`config.mk`:
```
export PLATFORM = asap7
export DESIGN_NAME = flocra_axil_master_flat
export DESIGN_NICKNAME = d
export VERILOG_FILES = /design/src/rtl/flocra_axil_pkg.sv /design/src/rtl/flocra_axil_master_if.sv /design/src/rtl/flocra_axil_master.sv /design/src/flat_wrapper.sv
export SDC_FILE = /design/constraint.sdc
export NUM_CORES = 1
export LEC_CHECK = 0
export BUFFER_PORTS_ARGS = -buffer_cell BUFx2_ASAP7_75t_R
export CORE_MARGIN = 2
export CORE_UTILIZATION = 45
export CORNER = BC
export DETAILED_ROUTE_END_ITERATION = 6
export PLACE_DENSITY = 0.75
export SYNTH_ARGS = -nofsm -noshare
export SYNTH_HDL_FRONTEND = slang
export SYNTH_SLANG_ARGS = --single-unit
```
`constraint.sdc`:
```
# times in ps, capacitances in fF
create_clock -name clk -period 216 [get_ports clk]
set_input_delay 43.2 -clock clk [delete_from_list [all_inputs] [get_ports clk]]
set_output_delay 43.2 -clock clk [all_outputs]
set_load 1 [all_outputs]
```
`src/rtl/flocra_axil_pkg.sv`:
```
// Shared types and constants for the flocra AXI4-Lite initiator.
// Holds the FSM state enum, AXI response codes and the latched command payload.
package flocra_axil_pkg;

    // Widest address / data the latched command can hold.
    localparam int unsigned AXIL_ADDR_W = 32;
    localparam int unsigned AXIL_DATA_W = 32;
    localparam int unsigned AXIL_STRB_W = AXIL_DATA_W / 8;

    // Width of the per-handshake timeout counter.
    localparam int unsigned TMO_CNT_W = 16;

    localparam logic [1:0] RESP_OKAY   = 2'b00;
    localparam logic [1:0] RESP_SLVERR = 2'b10;

    typedef enum logic [2:0] {
        IDLE,
        WR,
        WR_B,
        RD_A,
        RD_R,
        RSP
    } axil_state_t;

    typedef struct packed {
        logic                   we;
        logic [AXIL_ADDR_W-1:0] addr;
        logic [AXIL_DATA_W-1:0] wdata;
        logic [AXIL_STRB_W-1:0] wstrb;
    } axil_cmd_t;

endpackage

```
`src/rtl/flocra_axil_master_if.sv`:
```
// AXI4-Lite bus between the flocra initiator and the s0_axi slave port.
// master modport: drives AW/W/AR channels and bready/rready.
// slave modport:  drives the ready signals and the B/R channels.
interface flocra_axil_master_if #(
    parameter int unsigned ADDR_WIDTH = 19,
    parameter int unsigned DATA_WIDTH = 32
);
    localparam int unsigned STRB_WIDTH = DATA_WIDTH / 8;

    logic [ADDR_WIDTH-1:0] awaddr;
    logic [2:0]            awprot;
    logic                  awvalid;
    logic                  awready;
    logic [DATA_WIDTH-1:0] wdata;
    logic [STRB_WIDTH-1:0] wstrb;
    logic                  wvalid;
    logic                  wready;
    logic [1:0]            bresp;
    logic                  bvalid;
    logic                  bready;
    logic [ADDR_WIDTH-1:0] araddr;
    logic [2:0]            arprot;
    logic                  arvalid;
    logic                  arready;
    logic [DATA_WIDTH-1:0] rdata;
    logic [1:0]            rresp;
    logic                  rvalid;
    logic                  rready;

    modport master (
        output awaddr, awprot, awvalid,
        input  awready,
        output wdata, wstrb, wvalid,
        input  wready,
        input  bresp, bvalid,
        output bready,
        output araddr, arprot, arvalid,
        input  arready,
        input  rdata, rresp, rvalid,
        output rready
    );

    modport slave (
        input  awaddr, awprot, awvalid,
        output awready,
        input  wdata, wstrb, wvalid,
        output wready,
        output bresp, bvalid,
        input  bready,
        input  araddr, arprot, arvalid,
        output arready,
        output rdata, rresp, rvalid,
        input  rready
    );

endinterface

```
`src/rtl/flocra_axil_master.sv`:
```
// AXI4-Lite initiator for the flocra s0_axi slave port.
// Takes one read/write command on a valid/ready channel, runs a single AXI4-Lite
// transaction and returns data/status on a valid/ready response channel.
// Ports:
//   clk, rst               clock, synchronous active-high reset
//   cmd_*                  command channel (valid/ready, we, addr, wdata, wstrb)
//   rsp_*                  response channel (valid/ready, rdata, resp, timeout flag)
//   timeout_sticky_o       set by any timeout, cleared only by rst
//   m_axi                  AXI4-Lite master bus
module flocra_axil_master
    import flocra_axil_pkg::*;
#(
    parameter int unsigned ADDR_WIDTH = 19,
    parameter int unsigned DATA_WIDTH = 32,
    parameter int unsigned TIMEOUT    = 1023
) (
    input  logic                      clk,
    input  logic                      rst,

    input  logic                      cmd_valid_i,
    output logic                      cmd_ready_o,
    input  logic                      cmd_we_i,
    input  logic [ADDR_WIDTH-1:0]     cmd_addr_i,
    input  logic [DATA_WIDTH-1:0]     cmd_wdata_i,
    input  logic [DATA_WIDTH/8-1:0]   cmd_wstrb_i,

    output logic                      rsp_valid_o,
    input  logic                      rsp_ready_i,
    output logic [DATA_WIDTH-1:0]     rsp_rdata_o,
    output logic [1:0]                rsp_resp_o,
    output logic                      rsp_timeout_o,
    output logic                      timeout_sticky_o,

    flocra_axil_master_if.master      m_axi
);

    localparam int unsigned STRB_WIDTH = DATA_WIDTH / 8;
    localparam logic        TMO_EN     = (TIMEOUT != 0);
    // Counter value in the last allowed cycle of a handshake wait.
    localparam logic [TMO_CNT_W-1:0] TMO_LAST = TMO_CNT_W'(TIMEOUT - 1);

    axil_state_t           state_q, state_d;
    axil_cmd_t             cmd_q, cmd_d;
    logic                  cmd_ready_q, cmd_ready_d;
    logic                  awvalid_q, awvalid_d;
    logic                  wvalid_q, wvalid_d;
    logic                  bready_q, bready_d;
    logic                  arvalid_q, arvalid_d;
    logic                  rready_q, rready_d;
    logic                  rsp_valid_q, rsp_valid_d;
    logic [DATA_WIDTH-1:0] rsp_rdata_q, rsp_rdata_d;
    logic [1:0]            rsp_resp_q, rsp_resp_d;
    logic                  rsp_timeout_q, rsp_timeout_d;
    logic                  sticky_q, sticky_d;
    logic [TMO_CNT_W-1:0]  tmo_cnt_q, tmo_cnt_d;
    logic                  busy;
    logic                  aw_done;
    logic                  w_done;

    // Next-state and output logic.
    always_comb begin
        state_d       = state_q;
        cmd_d         = cmd_q;
        cmd_ready_d   = cmd_ready_q;
        awvalid_d     = awvalid_q;
        wvalid_d      = wvalid_q;
        bready_d      = bready_q;
        arvalid_d     = arvalid_q;
        rready_d      = rready_q;
        rsp_valid_d   = rsp_valid_q;
        rsp_rdata_d   = rsp_rdata_q;
        rsp_resp_d    = rsp_resp_q;
        rsp_timeout_d = rsp_timeout_q;
        sticky_d      = sticky_q;
        tmo_cnt_d     = tmo_cnt_q;
        busy          = 1'b0;
        // A channel is done once its valid is low or is being accepted this cycle.
        aw_done       = !awvalid_q || m_axi.awready;
        w_done        = !wvalid_q || m_axi.wready;

        unique case (state_q)
            IDLE: begin
                if (cmd_valid_i && cmd_ready_q) begin
                    cmd_d.we    = cmd_we_i;
                    cmd_d.addr  = AXIL_ADDR_W'(cmd_addr_i);
                    cmd_d.wdata = AXIL_DATA_W'(cmd_wdata_i);
                    cmd_d.wstrb = AXIL_STRB_W'(cmd_wstrb_i);
                    cmd_ready_d = 1'b0;
                    if (cmd_we_i) begin
                        state_d   = WR;
                        awvalid_d = 1'b1;
                        wvalid_d  = 1'b1;
                    end else begin
                        state_d   = RD_A;
                        arvalid_d = 1'b1;
                    end
                end
            end
            WR: begin
                busy = 1'b1;
                if (awvalid_q && m_axi.awready) awvalid_d = 1'b0;
                if (wvalid_q && m_axi.wready)   wvalid_d  = 1'b0;
                if (aw_done && w_done) begin
                    state_d  = WR_B;
                    bready_d = 1'b1;
                end
            end
            WR_B: begin
                busy = 1'b1;
                if (m_axi.bvalid) begin
                    state_d       = RSP;
                    bready_d      = 1'b0;
                    rsp_valid_d   = 1'b1;
                    rsp_rdata_d   = '0;
                    rsp_resp_d    = m_axi.bresp;
                    rsp_timeout_d = 1'b0;
                end
            end
            RD_A: begin
                busy = 1'b1;
                if (m_axi.arready) begin
                    state_d   = RD_R;
                    arvalid_d = 1'b0;
                    rready_d  = 1'b1;
                end
            end
            RD_R: begin
                busy = 1'b1;
                if (m_axi.rvalid) begin
                    state_d       = RSP;
                    rready_d      = 1'b0;
                    rsp_valid_d   = 1'b1;
                    rsp_rdata_d   = m_axi.rdata;
                    rsp_resp_d    = m_axi.rresp;
                    rsp_timeout_d = 1'b0;
                end
            end
            RSP: begin
                if (rsp_ready_i) begin
                    state_d     = IDLE;
                    rsp_valid_d = 1'b0;
                    cmd_ready_d = 1'b1;
                end
            end
            default: state_d = IDLE;
        endcase

        // Abort when the counter would reach TIMEOUT on this edge; the abort
        // wins over any handshake landing on the same edge.
        if (TMO_EN && busy && (tmo_cnt_q == TMO_LAST)) begin
            state_d       = RSP;
            awvalid_d     = 1'b0;
            wvalid_d      = 1'b0;
            bready_d      = 1'b0;
            arvalid_d     = 1'b0;
            rready_d      = 1'b0;
            rsp_valid_d   = 1'b1;
            rsp_rdata_d   = '0;
            rsp_resp_d    = RESP_SLVERR;
            rsp_timeout_d = 1'b1;
            sticky_d      = 1'b1;
        end

        // Counter restarts on every state change and only runs while waiting on the bus.
        if (state_d != state_q) begin
            tmo_cnt_d = '0;
        end else if (busy) begin
            tmo_cnt_d = tmo_cnt_q + TMO_CNT_W'(1);
        end
    end

    // State and output registers.
    always_ff @(posedge clk) begin
        if (rst) begin
            state_q       <= IDLE;
            cmd_q         <= '0;
            cmd_ready_q   <= 1'b1;
            awvalid_q     <= 1'b0;
            wvalid_q      <= 1'b0;
            bready_q      <= 1'b0;
            arvalid_q     <= 1'b0;
            rready_q      <= 1'b0;
            rsp_valid_q   <= 1'b0;
            rsp_rdata_q   <= '0;
            rsp_resp_q    <= RESP_OKAY;
            rsp_timeout_q <= 1'b0;
            sticky_q      <= 1'b0;
            tmo_cnt_q     <= '0;
        end else begin
            state_q       <= state_d;
            cmd_q         <= cmd_d;
            cmd_ready_q   <= cmd_ready_d;
            awvalid_q     <= awvalid_d;
            wvalid_q      <= wvalid_d;
            bready_q      <= bready_d;
            arvalid_q     <= arvalid_d;
            rready_q      <= rready_d;
            rsp_valid_q   <= rsp_valid_d;
            rsp_rdata_q   <= rsp_rdata_d;
            rsp_resp_q    <= rsp_resp_d;
            rsp_timeout_q <= rsp_timeout_d;
            sticky_q      <= sticky_d;
            tmo_cnt_q     <= tmo_cnt_d;
        end
    end

    // Direction is consumed at acceptance; the latched copy is for debug visibility.
    logic unused_we;
    assign unused_we = cmd_q.we;

    assign cmd_ready_o      = cmd_ready_q;
    assign rsp_valid_o      = rsp_valid_q;
    assign rsp_rdata_o      = rsp_rdata_q;
    assign rsp_resp_o       = rsp_resp_q;
    assign rsp_timeout_o    = rsp_timeout_q;
    assign timeout_sticky_o = sticky_q;

    assign m_axi.awaddr  = ADDR_WIDTH'(cmd_q.addr);
    assign m_axi.awprot  = 3'b000;
    assign m_axi.awvalid = awvalid_q;
    assign m_axi.wdata   = DATA_WIDTH'(cmd_q.wdata);
    assign m_axi.wstrb   = STRB_WIDTH'(cmd_q.wstrb);
    assign m_axi.wvalid  = wvalid_q;
    assign m_axi.bready  = bready_q;
    assign m_axi.araddr  = ADDR_WIDTH'(cmd_q.addr);
    assign m_axi.arprot  = 3'b000;
    assign m_axi.arvalid = arvalid_q;
    assign m_axi.rready  = rready_q;

endmodule
```
`src/flat_wrapper.sv`:
```
// flat-port wrapper written by rule: the top's interface ports become plain ports
module flocra_axil_master_flat import flocra_axil_pkg::*;
#(
    parameter int unsigned ADDR_WIDTH = 19,
    parameter int unsigned DATA_WIDTH = 32,
    parameter int unsigned TIMEOUT    = 1023
)
  (clk, rst, cmd_valid_i, cmd_ready_o, cmd_we_i, cmd_addr_i, cmd_wdata_i, cmd_wstrb_i, rsp_valid_o, rsp_ready_i, rsp_rdata_o, rsp_resp_o, rsp_timeout_o, timeout_sticky_o, m_axi_awaddr, m_axi_awprot, m_axi_awvalid, m_axi_awready, m_axi_wdata, m_axi_wstrb, m_axi_wvalid, m_axi_wready, m_axi_bresp, m_axi_bvalid, m_axi_bready, m_axi_araddr, m_axi_arprot, m_axi_arvalid, m_axi_arready, m_axi_rdata, m_axi_rresp, m_axi_rvalid, m_axi_rready);
  flocra_axil_master_if #(.ADDR_WIDTH(ADDR_WIDTH), .DATA_WIDTH(DATA_WIDTH)) m_axi_i ();
  input  logic clk;
  input  logic rst;
  input  logic cmd_valid_i;
  output logic cmd_ready_o;
  input  logic cmd_we_i;
  input  logic [ADDR_WIDTH-1:0] cmd_addr_i;
  input  logic [DATA_WIDTH-1:0] cmd_wdata_i;
  input  logic [DATA_WIDTH/8-1:0] cmd_wstrb_i;
  output logic rsp_valid_o;
  input  logic rsp_ready_i;
  output logic [DATA_WIDTH-1:0] rsp_rdata_o;
  output logic [1:0] rsp_resp_o;
  output logic rsp_timeout_o;
  output logic timeout_sticky_o;
  output wire logic [$bits(m_axi_i.awaddr)-1:0] m_axi_awaddr;
  output wire logic [$bits(m_axi_i.awprot)-1:0] m_axi_awprot;
  output wire logic [$bits(m_axi_i.awvalid)-1:0] m_axi_awvalid;
  input wire logic [$bits(m_axi_i.awready)-1:0] m_axi_awready;
  output wire logic [$bits(m_axi_i.wdata)-1:0] m_axi_wdata;
  output wire logic [$bits(m_axi_i.wstrb)-1:0] m_axi_wstrb;
  output wire logic [$bits(m_axi_i.wvalid)-1:0] m_axi_wvalid;
  input wire logic [$bits(m_axi_i.wready)-1:0] m_axi_wready;
  input wire logic [$bits(m_axi_i.bresp)-1:0] m_axi_bresp;
  input wire logic [$bits(m_axi_i.bvalid)-1:0] m_axi_bvalid;
  output wire logic [$bits(m_axi_i.bready)-1:0] m_axi_bready;
  output wire logic [$bits(m_axi_i.araddr)-1:0] m_axi_araddr;
  output wire logic [$bits(m_axi_i.arprot)-1:0] m_axi_arprot;
  output wire logic [$bits(m_axi_i.arvalid)-1:0] m_axi_arvalid;
  input wire logic [$bits(m_axi_i.arready)-1:0] m_axi_arready;
  input wire logic [$bits(m_axi_i.rdata)-1:0] m_axi_rdata;
  input wire logic [$bits(m_axi_i.rresp)-1:0] m_axi_rresp;
  input wire logic [$bits(m_axi_i.rvalid)-1:0] m_axi_rvalid;
  output wire logic [$bits(m_axi_i.rready)-1:0] m_axi_rready;
  assign m_axi_awaddr = m_axi_i.awaddr;
  assign m_axi_awprot = m_axi_i.awprot;
  assign m_axi_awvalid = m_axi_i.awvalid;
  assign m_axi_i.awready = m_axi_awready;
  assign m_axi_wdata = m_axi_i.wdata;
  assign m_axi_wstrb = m_axi_i.wstrb;
  assign m_axi_wvalid = m_axi_i.wvalid;
  assign m_axi_i.wready = m_axi_wready;
  assign m_axi_i.bresp = m_axi_bresp;
  assign m_axi_i.bvalid = m_axi_bvalid;
  assign m_axi_bready = m_axi_i.bready;
  assign m_axi_araddr = m_axi_i.araddr;
  assign m_axi_arprot = m_axi_i.arprot;
  assign m_axi_arvalid = m_axi_i.arvalid;
  assign m_axi_i.arready = m_axi_arready;
  assign m_axi_i.rdata = m_axi_rdata;
  assign m_axi_i.rresp = m_axi_rresp;
  assign m_axi_i.rvalid = m_axi_rvalid;
  assign m_axi_rready = m_axi_i.rready;
  flocra_axil_master #(.ADDR_WIDTH(ADDR_WIDTH), .DATA_WIDTH(DATA_WIDTH), .TIMEOUT(TIMEOUT)) u_core (.clk(clk), .rst(rst), .cmd_valid_i(cmd_valid_i), .cmd_ready_o(cmd_ready_o), .cmd_we_i(cmd_we_i), .cmd_addr_i(cmd_addr_i), .cmd_wdata_i(cmd_wdata_i), .cmd_wstrb_i(cmd_wstrb_i), .rsp_valid_o(rsp_valid_o), .rsp_ready_i(rsp_ready_i), .rsp_rdata_o(rsp_rdata_o), .rsp_resp_o(rsp_resp_o), .rsp_timeout_o(rsp_timeout_o), .timeout_sticky_o(timeout_sticky_o), .m_axi(m_axi_i));
endmodule
```
==> results of run 1 <==
## routing by layer
| layer | up-vias | GRT usage, % |
|---|---|---|
| M4 | 123 | 3.69 |
| M2 | 3245 | 17.6 |
| M6 | 4 | 0 |
| M5 | 6 | 4.59 |
| M1 | 2459 | - |
| M3 | 458 | 15.0 |
| M7 | - | 0 |
## final timing paths
path / from / slack (ps) / cells past startpoint / to
setup / recovery: u_core.state_q[0]$_SDFF_PP0_ / -9 / 7 / u_core.m_axi.wdata[20]$_SDFFE_PP0P_
hold / removal: m_axi_wready / 7 / 3 / u_core.m_axi.wvalid$_SDFFE_PP0P_
setup reg to reg: u_core.state_q[0]$_SDFF_PP0_ / -9 / 7 / u_core.m_axi.wdata[20]$_SDFFE_PP0P_
hold reg to reg: u_core.timeout_sticky_o$_SDFFE_PP0P_ / 46 / 2 / u_core.timeout_sticky_o$_SDFFE_PP0P_
## synthesized netlist by cell type (4+ instances only)
cell type / n / area, um2
OA21x2: 8 / 0.816
AND3x1: 43 / 3.76
OR3x1: 12 / 1.05
OR4x1: 12 / 1.22
AND2x4: 7 / 1.02
OAI21x1: 4 / 0.467
AO21x1: 34 / 2.97
NAND2x1: 11 / 0.962
INVx1: 111 / 4.86
DFFHQNx1: 117 / 34.1
AND2x2: 37 / 3.24
NOR2x1: 8 / 0.700
AOI21x1: 4 / 0.467
XOR2x2: 6 / 0.962
OA211x2: 62 / 7.23
AND4x1: 8 / 0.816
BUFx2: 62 / 4.52
OR2x2: 59 / 5.16
## power by group through the flow
stage / logic [mW] / registers (mW) / clock network, mW
final: 0.927 / 1.07 / 1.18
after detailed placement: 0.904 / 1.09 / 0
after floorplan: 0.639 / 1.10 / 0
after global routing: 0.972 / 1.07 / 1.21
after CTS: 0.923 / 1.07 / 1.18
after global placement: 0.894 / 1.09 / 0
## timing repair
action | 4_1_cts | 5_1_grt
gates resized for setup | 1 | 9
pin swaps | 8 | 3
hold endpoints to repair | 1 | 0
setup endpoints to repair | 47 | 44
cloned | 1 | 2
setup buffers | 1 | 1
hold buffers | 1 | 0
## cell type report
cell class              instances  area [um2]
flip-flops and latches        117        34.1
repair buffers                271        21.2
inverters                     112        4.93
clock buffers                  31        6.42
multi-input cells             331        33.5
fillers                       837        61.9
clock inverters                 1      0.0729
tie cells                       6       0.262
well taps                      94        2.74
## flip-flops by register name, indices dropped and copies added (netlist names)
name / flops
u_core.timeout_sticky_o: 1
u_core.state_q: 3
u_core.tmo_cnt_q: 16
u_core.rsp_rdata_o: 32
u_core.m_axi.rready: 1
u_core.rsp_valid_o: 1
u_core.m_axi.wstrb: 4
u_core.m_axi.wvalid: 1
u_core.cmd_ready_o: 1
u_core.rsp_timeout_o: 1
u_core.m_axi.arvalid: 1
u_core.m_axi.araddr: 19
u_core.rsp_resp_o: 2
u_core.m_axi.bready: 1
u_core.m_axi.awvalid: 1
u_core.m_axi.wdata: 32
## stage by stage
step / cells / instance area, um2
6_report: 963 / 103
5_1_grt: 963 / 103
4_1_cts: 960 / 103
3_5_place_dp: 925 / 95.8
3_3_place_gp: 925 / 95.8
2_1_floorplan: 629 / 77.4
## worst min-delay path, stage by stage
cell     delay, ps
BUFx2           12
AOI21x1          7
OA21x2          16
## logic make-up (layout without fill, tap and decap cells)
family	Yosys count	count (layout)	share of synthesized area, %
xor+xnor	9	9	1.88
simple gates	205	205	24.5
flops	117	117	44.4
buf+inv	176	415	12.6
other cells	1	6	0.0569
compound gates	116	117	16.6
==> flow_metrics.env, run 1 <==
export IMPL_p_sw_mw=0.829
export IMPL_routedWlPerCell_um=2.14
export IMPL_syn_inst=624
export IMPL_grt_start_max_net_pins=59
export IMPL_yosysSeqAreaShare_pct=44.4
export IMPL_diodes=0
export IMPL_drt_iter0_markers=169
export IMPL_critPathMaxFanout=58
export IMPL_dieArea_um2=291
export IMPL_finish_utilization_pct=62.5
export IMPL_setup_ws_ps=-8.97
export IMPL_drive_gt1_share_pct=57.4
export IMPL_via_per_inst=6.54
export IMPL_leakage_nw=74.0
export IMPL_synth_ff_type="DFFHQNx1"
export IMPL_dr_pass1_iters=4
export IMPL_cts_clk_slew_worst_paths_ps=10
export IMPL_ir_drop_uv=8360
export IMPL_cp_num_buf_inv=3
export IMPL_grt_overflow=0
export IMPL_layout_commonest_cell="BUFx2"
export IMPL_ys_warn_count=1
export IMPL_p_comb_share_pct=29.2
export IMPL_area_delta_synth_final_pct=34.4
export IMPL_yosysUniqueCellTypes=32
export IMPL_syn_area_um2=76.8
export IMPL_cp_start_kind="flop"
export IMPL_grt_pass1_vias=5916
export IMPL_initial_core_util_pct=46.5
export IMPL_skew_ps=4.26
export IMPL_power_mw=3.17
export IMPL_ios=224
export IMPL_die_h_um=17.1
export IMPL_wl_m2_um=753
export IMPL_hold_viol=0
export IMPL_clock_fmax_mhz=4450
export IMPL_row_count=47
export IMPL_grt_setup_unrepaired="yes"
export IMPL_clkPwrFrac_pct=37.1
export IMPL_num_nets_final=957
export IMPL_crit_slowest_cell="DFFHQNx2"
export IMPL_drc_errors=0
export IMPL_status="complete, but fails checks"
export IMPL_path_class="flop to flop"
export IMPL_required_ps=271
export IMPL_maxCapViolCount=0
export IMPL_power_frac_seq_pct=33.7
export IMPL_htree_levels=4
export IMPL_finalCriticalPeriod_ps=225
export IMPL_routed_wl_mm=2.06
export IMPL_dr_wl_m3_um=872
export IMPL_m4_length_um=263
export IMPL_hold_ws_ps=6.63
export IMPL_end_kind="flop"
export IMPL_clk_latency_ps=61
export IMPL_gp_congestion=0.594
export IMPL_crit_arrival_ps=280
export IMPL_cts_tree="done"
export IMPL_postRouteAntennaNets=0
export IMPL_place_hpwl_mm=1.56
export IMPL_finalSetupViolCount=47
export IMPL_cts_sinks=117
export IMPL_grt_total_usage_pct=8.29
export IMPL_maxSlewHeadroom_pct=67.4
export IMPL_setup_tns_ps=-182
export IMPL_powerDensity_nw_per_um2=30700
export IMPL_final_cell_mix="BUFx2, DFFHQNx1, INVx1"
export IMPL_switching_share_pct=26.1
export IMPL_min_path_type="primary input to flop"
export IMPL_dpl_worst_slack_ps=-8.65
export IMPL_slowest_delay_ps=48
export IMPL_avgSynthCellArea_um2=0.123
export IMPL_synth_seq_cells=117
export IMPL_core_area_um2=165
export IMPL_violations="setup timing"
export IMPL_cts_made_buffers=17
export IMPL_crit_chain="NAND2x2 -> BUFx3 -> BUFx3 -> OR4x1 -> BUFx6f -> OR2x2 -> OA211x2"
export IMPL_async_flop_share_pct=0
export IMPL_grt_pass1_wl_mm=3.06
export IMPL_crit_family="simple AND/OR/NAND/NOR gates"
export IMPL_clock_root_buffer="BUFx4"
export IMPL_fp_dieW_um=17.1
export IMPL_internal_power_mw=2.34
export IMPL_vias=6295
export IMPL_io_buffers=217
export IMPL_ctsLongestPathBuffers=2
export IMPL_slew_violations=0
export IMPL_worst_pin_slew_ps=104
export IMPL_min_period_over_period_pct=104
export IMPL_crit_top_cell="BUFx3"
Power figures use the tool's default switching activity.
==> inputs of run 2 (changes only) <==
--- a/config.mk
+++ b/config.mk
@@ -5,12 +5,13 @@
 export SDC_FILE = /design/constraint.sdc
 export NUM_CORES = 1
 export LEC_CHECK = 0
+export ABC_AREA = 1
 export BUFFER_PORTS_ARGS = -buffer_cell BUFx2_ASAP7_75t_R
 export CORE_MARGIN = 2
 export CORE_UTILIZATION = 45
 export CORNER = BC
 export DETAILED_ROUTE_END_ITERATION = 6
-export PLACE_DENSITY = 0.75
+export PLACE_DENSITY = 0.74
 export SYNTH_ARGS = -nofsm -noshare
 export SYNTH_HDL_FRONTEND = slang
 export SYNTH_SLANG_ARGS = --single-unit
==> run 2 against run 1 <==
Compared with the run above: the flow still finishes with violations (setup timing); clock skew down 0.61 ps; sequential power up 43%; core utilization grew 0.59 points; routed wire length rose by 2.2%; first-iteration DRC count is 33% lower; sequential share of layout area is 2.8 points lower; area after synthesis grew 8.3%; combinational power rose to 2.6 times the previous value; clock-buffer cell count decreased by 7.
==> flow_metrics.env, run 2 <==
export IMPL_status="complete, but fails checks"
export IMPL_violations="setup timing"
export IMPL_dpl_worst_slack_ps=-7.54
export IMPL_grt_total_usage_pct=8.13
export IMPL_dr_pass1_iters=4
export IMPL_drc_errors=0
export IMPL_grt_pass1_wl_mm=3.19
export IMPL_synth_seq_cells=117
export IMPL_multi_input_area_um2=38.9
export IMPL_core_area_um2=179
export IMPL_finalSetupViolCount=2
export IMPL_initial_core_util_pct=46.6
export IMPL_syn_inst=691
export IMPL_postRouteAntennaNets=0
export IMPL_slew_violations=0
export IMPL_routedWlPerCell_um=1.94
export IMPL_area_delta_synth_final_pct=35.5
export IMPL_yosys_area_top_type="DFFHQNx1"
export IMPL_maxCapViolCount=0
export IMPL_ios=224
export IMPL_fp_dieW_um=17.6
export IMPL_setup_tns_ps=-0.391
export IMPL_min_period_over_period_pct=100
export IMPL_ys_top_cells_by_count="INVx1, DFFHQNx1, OA21x2, NAND2x1, BUFx2"
export IMPL_reg2reg_depth=9
export IMPL_layout_commonest_cell="BUFx2"
export IMPL_cts_made_buffers=17
export IMPL_setup_ws_ps=-0.330
export IMPL_layout_cells_non_filler=1085
export IMPL_yosysSeqAreaShare_pct=41.0
export IMPL_synth_top_area_share_pct=41.0
export IMPL_worst_pin_slew_ps=89.3
export IMPL_end_kind="flop"
export IMPL_ctsLongestPathBuffers=2
export IMPL_drive_gt1_share_pct=53.0
export IMPL_clock_root_buffer="BUFx4"
export IMPL_diodes=0
export IMPL_internal_power_mw=3.30
export IMPL_required_ps=266
export IMPL_cts_sinks=117
export IMPL_dr_wl_m3_um=995
export IMPL_stdcell_area_um2=113
export IMPL_clk_latency_ps=61
export IMPL_hold_depth=3
export IMPL_skew_ps=3.65
export IMPL_cp_start_kind="flop"
export IMPL_finalCriticalPeriod_ps=216
export IMPL_power_mw=5.00
export IMPL_io_buffers=217
export IMPL_cts_tree="done"
export IMPL_syn_area_um2=83.2
export IMPL_m4_length_um=199
export IMPL_final_cell_mix="BUFx2, INVx1, OA21x2"
export IMPL_synth_most_common_cell="INVx1"
export IMPL_seq_area_um2=34.1
export IMPL_cts_clk_slew_worst_paths_ps=10
export IMPL_ir_drop_uv=12500
export IMPL_dpl_instance_area_um2=102
export IMPL_leakage_nw=73.5
export IMPL_grt_overflow=0
export IMPL_num_nets_final=1078
export IMPL_path_class="flop to flop"
export IMPL_vias=6604
export IMPL_finish_utilization_pct=63.1
export IMPL_switching_share_pct=33.9
export IMPL_fillers=904
export IMPL_powerDensity_nw_per_um2=44300
export IMPL_r2r_slack_ps=-0.3
export IMPL_grt_pass1_vias=6327
export IMPL_clkPwrFrac_pct=20.3
export IMPL_die_h_um=17.6
export IMPL_gp_congestion=0.558
export IMPL_row_count=49
export IMPL_grt_start_max_net_pins=57
export IMPL_dp_cells=996
export IMPL_r2r_start="u_core.state_q[0]$_SDFF_PP0_"
export IMPL_hold_viol=0
export IMPL_clock_fmax_mhz=4620
export IMPL_async_flop_share_pct=0
export IMPL_synth_ff_type="DFFHQNx1"
export IMPL_htree_levels=4
export IMPL_dieArea_um2=310
export IMPL_crit_arrival_ps=267
export IMPL_place_hpwl_mm=1.61
export IMPL_yosysUniqueCellTypes=31
export IMPL_p_comb_share_pct=49.0
export IMPL_hp_start="m_axi_rdata[28]"
export IMPL_worstReg2RegEnd="u_core.rsp_rdata_o[6]$_SDFFE_PP0P_"
export IMPL_via_per_inst=6.09
export IMPL_maxSlewHeadroom_pct=72.1
export IMPL_hold_ws_ps=5.27
export IMPL_grt_setup_unrepaired="yes"
export IMPL_power_frac_seq_pct=30.7
export IMPL_routed_wl_mm=2.10
export IMPL_hold_path_endpoint="u_core.rsp_rdata_o[28]$_SDFFE_PP0P_"
export IMPL_p_sw_mw=1.69
export IMPL_wl_m2_um=719
export IMPL_avgSynthCellArea_um2=0.120
export IMPL_min_path_type="primary input to flop"
export IMPL_critPathMaxFanout=20
export IMPL_synth_area_top_cells="DFFHQNx1, OA21x2, INVx1"
export IMPL_ys_warn_count=1
export IMPL_drt_iter0_markers=114
[run 2: cell types whose count changed after synthesis, sizes merged, moves of 3 or more]
cell / before / now
OA21: 8 / 116
OA211: 62 / 3
OR2: 59 / 2
NAND2: 12 / 67
NOR2: 8 / 57
AND2: 44 / 6
INV: 112 / 132
AO21: 34 / 46
OR3: 13 / 1
NAND3: 0 / 11
OR4: 12 / 1
AND3: 46 / 38
AND4: 8 / 1
NOR3: 0 / 3
[run 2: repair_timing]
item	CTS	global route
pin swaps	0	10
hold buffers	56	0
setup buffers	1	3
setup endpoints to repair	17	31
gates resized for setup	4	15
endpoints found under the hold margin	56	0
cloned	0	0
[run 2: area by class of cell]
class / instances / area share [%]
Clock inverter: 5 / 0.349
Sequential cell: 117 / 30.3
Tap cell: 98 / 2.53
Multi-Input combinational cell: 378 / 34.5
Tie cell: 6 / 0.233
Timing Repair Buffer: 325 / 22.5
Inverter: 132 / 5.16
Clock buffer: 24 / 4.45
[run 2: critical path, cell delays in order (launching register included)]
cell and delay (ps):
DFFHQNx2 56, NAND2x2 17, NOR2x2 16, NOR2x2 13
BUFx6f 15, INVx1 9, NAND2x2 17, BUFx6f 24
AO21x1 15, AND3x1 17
[run 2: power by group through the flow]
stage                     clock network, mW  registers (mW)  logic (mW)
after global routing                   1.05            1.55        2.57
after global placement                    0            1.56        2.37
final                                  1.01            1.53        2.45
after detailed placement                  0            1.56        2.37
after CTS                              1.02            1.53        2.43
after floorplan                           0            1.54        1.78
[run 2: per-layer routing]
metal / track usage, % / share of wire (%) / vias to the layer above
M7: 0 / 0 / -
M6: 0 / 0 / 0
M5: 4.36 / 9.0 / 0
M4: 3.25 / 9.5 / 180
M3: 16.3 / 47 / 397
M2: 15.9 / 34 / 3331
M1: - / - / 2696
[run 2: worst max-delay path by stage]
stage,start,to,slack (ps)
5_1_grt,u_core.state_q[0]$_SDFF_PP0_,u_core.tmo_cnt_q[0]$_SDFFE_PP0P_,-6
3_3_place_gp,u_core.state_q[0]$_SDFF_PP0_,u_core.rsp_rdata_o[18]$_SDFFE_PP0P_,-5
6_report,u_core.state_q[0]$_SDFF_PP0_,u_core.rsp_rdata_o[6]$_SDFFE_PP0P_,-0.3
3_5_place_dp,u_core.state_q[0]$_SDFF_PP0_,u_core.rsp_rdata_o[18]$_SDFFE_PP0P_,-8
4_1_cts,u_core.state_q[0]$_SDFF_PP0_,u_core.tmo_cnt_q[14]$_SDFFE_PP0P_,1
2_1_floorplan,u_core.state_q[0]$_SDFF_PP0_,u_core.tmo_cnt_q[4]$_SDFFE_PP0P_,-17
[run 2: kinds of logic (layout without fill, tap and decap cells)]
group	after synthesis	in the layout	synth area share, %
xor gates and xnor gates	10	10	1.93
AOI/OAI and AO/OA	181	181	21.9
and+or+nand+nor	187	187	22.0
DFF	117	117	41.0
buffers and inverters	195	486	13.1
other	1	6	0.0526
==> inputs of run 3 (changes only) <==
--- a/config.mk
+++ b/config.mk
@@ -8,10 +8,10 @@
 export ABC_AREA = 1
 export BUFFER_PORTS_ARGS = -buffer_cell BUFx2_ASAP7_75t_R
 export CORE_MARGIN = 2
-export CORE_UTILIZATION = 45
+export CORE_UTILIZATION = 47
 export CORNER = BC
 export DETAILED_ROUTE_END_ITERATION = 6
-export PLACE_DENSITY = 0.74
+export PLACE_DENSITY = 0.77
 export SYNTH_ARGS = -nofsm -noshare
 export SYNTH_HDL_FRONTEND = slang
 export SYNTH_SLANG_ARGS = --single-unit
==> constraint.sdc (replaced) <==
# times in ps, capacitances in fF
create_clock -name clk -period 175 [get_ports clk]
set_input_delay 35 -clock clk [delete_from_list [all_inputs] [get_ports clk]]
set_output_delay 35 -clock clk [all_outputs]
set_load 1 [all_outputs]
==> run 3 against run 2 <==
Compared with the run above: the run still ends with setup timing unresolved; combinational power grew 56%; via count is 16% higher; routed wire length increased by 19%; first-iteration DRC count is 30% lower; critical endpoint is now u_core.rsp_rdata_o[11]$_SDFFE_PP0P_; largest cell class is now buffers; largest power group unchanged.
==> flow_metrics.env, run 3 (synthesis gave the netlist of run 2 again) <==
export IMPL_ios=224
export IMPL_row_count=48
export IMPL_stdcell_area_um2=130
export IMPL_routedWlPerCell_um=2.03
export IMPL_power_mw=7.28
export IMPL_fillers=700
export IMPL_drc_errors=0
export IMPL_leakage_nw=91.1
export IMPL_dpl_instance_area_um2=105
export IMPL_layout_cells_non_filler=1233
export IMPL_cts_clk_slew_worst_paths_ps=11
export IMPL_finalCriticalPeriod_ps=221
export IMPL_violations="setup timing"
export IMPL_place_hpwl_mm=1.61
export IMPL_cts_made_buffers=17
export IMPL_wl_m2_um=830
export IMPL_end_kind="flop"
export IMPL_routed_wl_mm=2.51
export IMPL_min_period_over_period_pct=126
export IMPL_area_delta_synth_final_pct=56.5
export IMPL_grt_total_usage_pct=9.68
export IMPL_dieArea_um2=299
export IMPL_status="complete, but fails checks"
export IMPL_clock_fmax_mhz=4520
export IMPL_postRouteAntennaNets=0
export IMPL_grt_overflow=0
export IMPL_finish_utilization_pct=76.0
export IMPL_finalSetupViolCount=116
export IMPL_dp_cells=1026
export IMPL_grt_pass1_wl_mm=3.73
export IMPL_required_ps=227
export IMPL_hold_viol=0
export IMPL_final_cell_mix="BUFx2, INVx1, OA21x2"
export IMPL_gp_congestion=0.567
export IMPL_powerDensity_nw_per_um2=55900
export IMPL_layout_commonest_cell="BUFx2"
export IMPL_die_h_um=17.3
export IMPL_clock_root_buffer="BUFx4"
export IMPL_cp_start_kind="flop"
export IMPL_io_buffers=217
export IMPL_worst_pin_slew_ps=70.3
export IMPL_dr_wl_m3_mm=1.26
export IMPL_core_area_um2=171
export IMPL_m4_length_um=267
export IMPL_setup_ws_ps=-46.2
export IMPL_ir_drop_uv=17400
export IMPL_dr_pass1_iters=3
export IMPL_maxCapViolCount=0
export IMPL_crit_arrival_ps=274
export IMPL_clk_latency_ps=62
export IMPL_diodes=0
export IMPL_fp_dieW_um=17.3
export IMPL_num_nets_final=1226
export IMPL_min_path_type="primary input to flop"
export IMPL_maxSlewHeadroom_pct=78.0
export IMPL_critPathMaxFanout=7
export IMPL_cts_tree="done"
export IMPL_hold_ws_ps=6.11
export IMPL_reg2reg_depth=10
export IMPL_path_class="flop to flop"
export IMPL_initial_core_util_pct=48.5
export IMPL_drt_iter0_markers=80
export IMPL_drive_gt1_share_pct=60.7
export IMPL_via_per_inst=6.21
export IMPL_cts_sinks=117
export IMPL_hold_depth=3
export IMPL_slew_violations=0
export IMPL_skew_ps=3.97
export IMPL_grt_pass1_vias=7245
export IMPL_htree_levels=4
export IMPL_grt_start_max_net_pins=42
export IMPL_grt_setup_unrepaired="yes"
export IMPL_ctsLongestPathBuffers=2
export IMPL_vias=7654
run 3: cell count changes in the layout (fill, tap and decap cells not counted), moves of 3 or more:
cell / previous run / this run
BUFx2: 274 / 364
BUFx3: 35 / 63
NAND2x2: 8 / 24
BUFx12f: 0 / 15
NAND2x1: 59 / 44
BUFx6f: 15 / 29
INVx3: 5 / 1
BUFx24: 2 / 5
run 3: what timing repair did:
action	CTS	global route
endpoints found under the hold margin	92	9
cloned	14	2
resized for setup	81	39
setup buffers	11	10
setup endpoints to repair	115	118
pin swaps	16	12
hold buffers	138	9
run 3: power breakdown:
| part | switching [mW] | internal (mW) | total (mW) |
|---|---|---|---|
| clock network | 0.470 | 1.05 | 1.52 |
| registers | 0.229 | 1.70 | 1.93 |
| logic | 1.72 | 2.11 | 3.83 |
| total | 2.42 | 4.86 | 7.28 |
run 3: final timing paths:
path | endpoint | slack [ps] | from
setup / recovery | u_core.rsp_rdata_o[11]$_SDFFE_PP0P_ | -46 | u_core.state_q[0]$_SDFF_PP0_
hold / removal | u_core.cmd_ready_o$_SDFFE_PP1P_ | 6 | rsp_ready_i
setup reg to reg | u_core.rsp_rdata_o[11]$_SDFFE_PP0P_ | -46 | u_core.state_q[0]$_SDFF_PP0_
hold reg to reg | u_core.rsp_valid_o$_SDFFE_PP0P_ | 39 | u_core.rsp_valid_o$_SDFFE_PP0P_
run 3: critical path, cell delays in order, from the launching register on:
cell	delay (ps)
DFFHQNx2	50
NAND2x1	14
NOR2x1	20
INVx1	13
NOR2x1	12
AOI21x1	21
BUFx6f	17
NAND2x2	11
BUFx6f	21
NAND2x1	10
AND3x1	19
run 3: layout make-up:
| class | instances | area (um2) | area share, % |
|---|---|---|---|
| timing repair buffer | 472 | 40.4 | 31.0 |
| tie | 6 | 0.262 | 0.202 |
| inverter | 132 | 5.85 | 4.49 |
| clock inverter | 4 | 0.394 | 0.302 |
| tap | 96 | 2.80 | 2.15 |
| multi-input combinational | 379 | 40.1 | 30.8 |
| sequential | 117 | 34.1 | 26.2 |
| clock buffer | 27 | 6.33 | 4.86 |
run 3: metrics by stage:
step           setup TNS (ps)  worst slack (ps)
2_1_floorplan           -3176             -57.6
3_3_place_gp            -3069             -49.0
3_5_place_dp            -3244             -51.2
4_1_cts                 -2319             -40.2
5_1_grt                 -3846             -50.2
6_report                -3236             -46.2
run 3: routing by layer:
layer / vias up / track usage, % / part of all wire [%]
M7: - / 0 / 0
M6: 0 / 0 / 0
M5: 0 / 3.97 / 6.1
M4: 158 / 4.17 / 11
M3: 543 / 20.0 / 50
M2: 3958 / 19.0 / 33
M1: 2995 / - / -
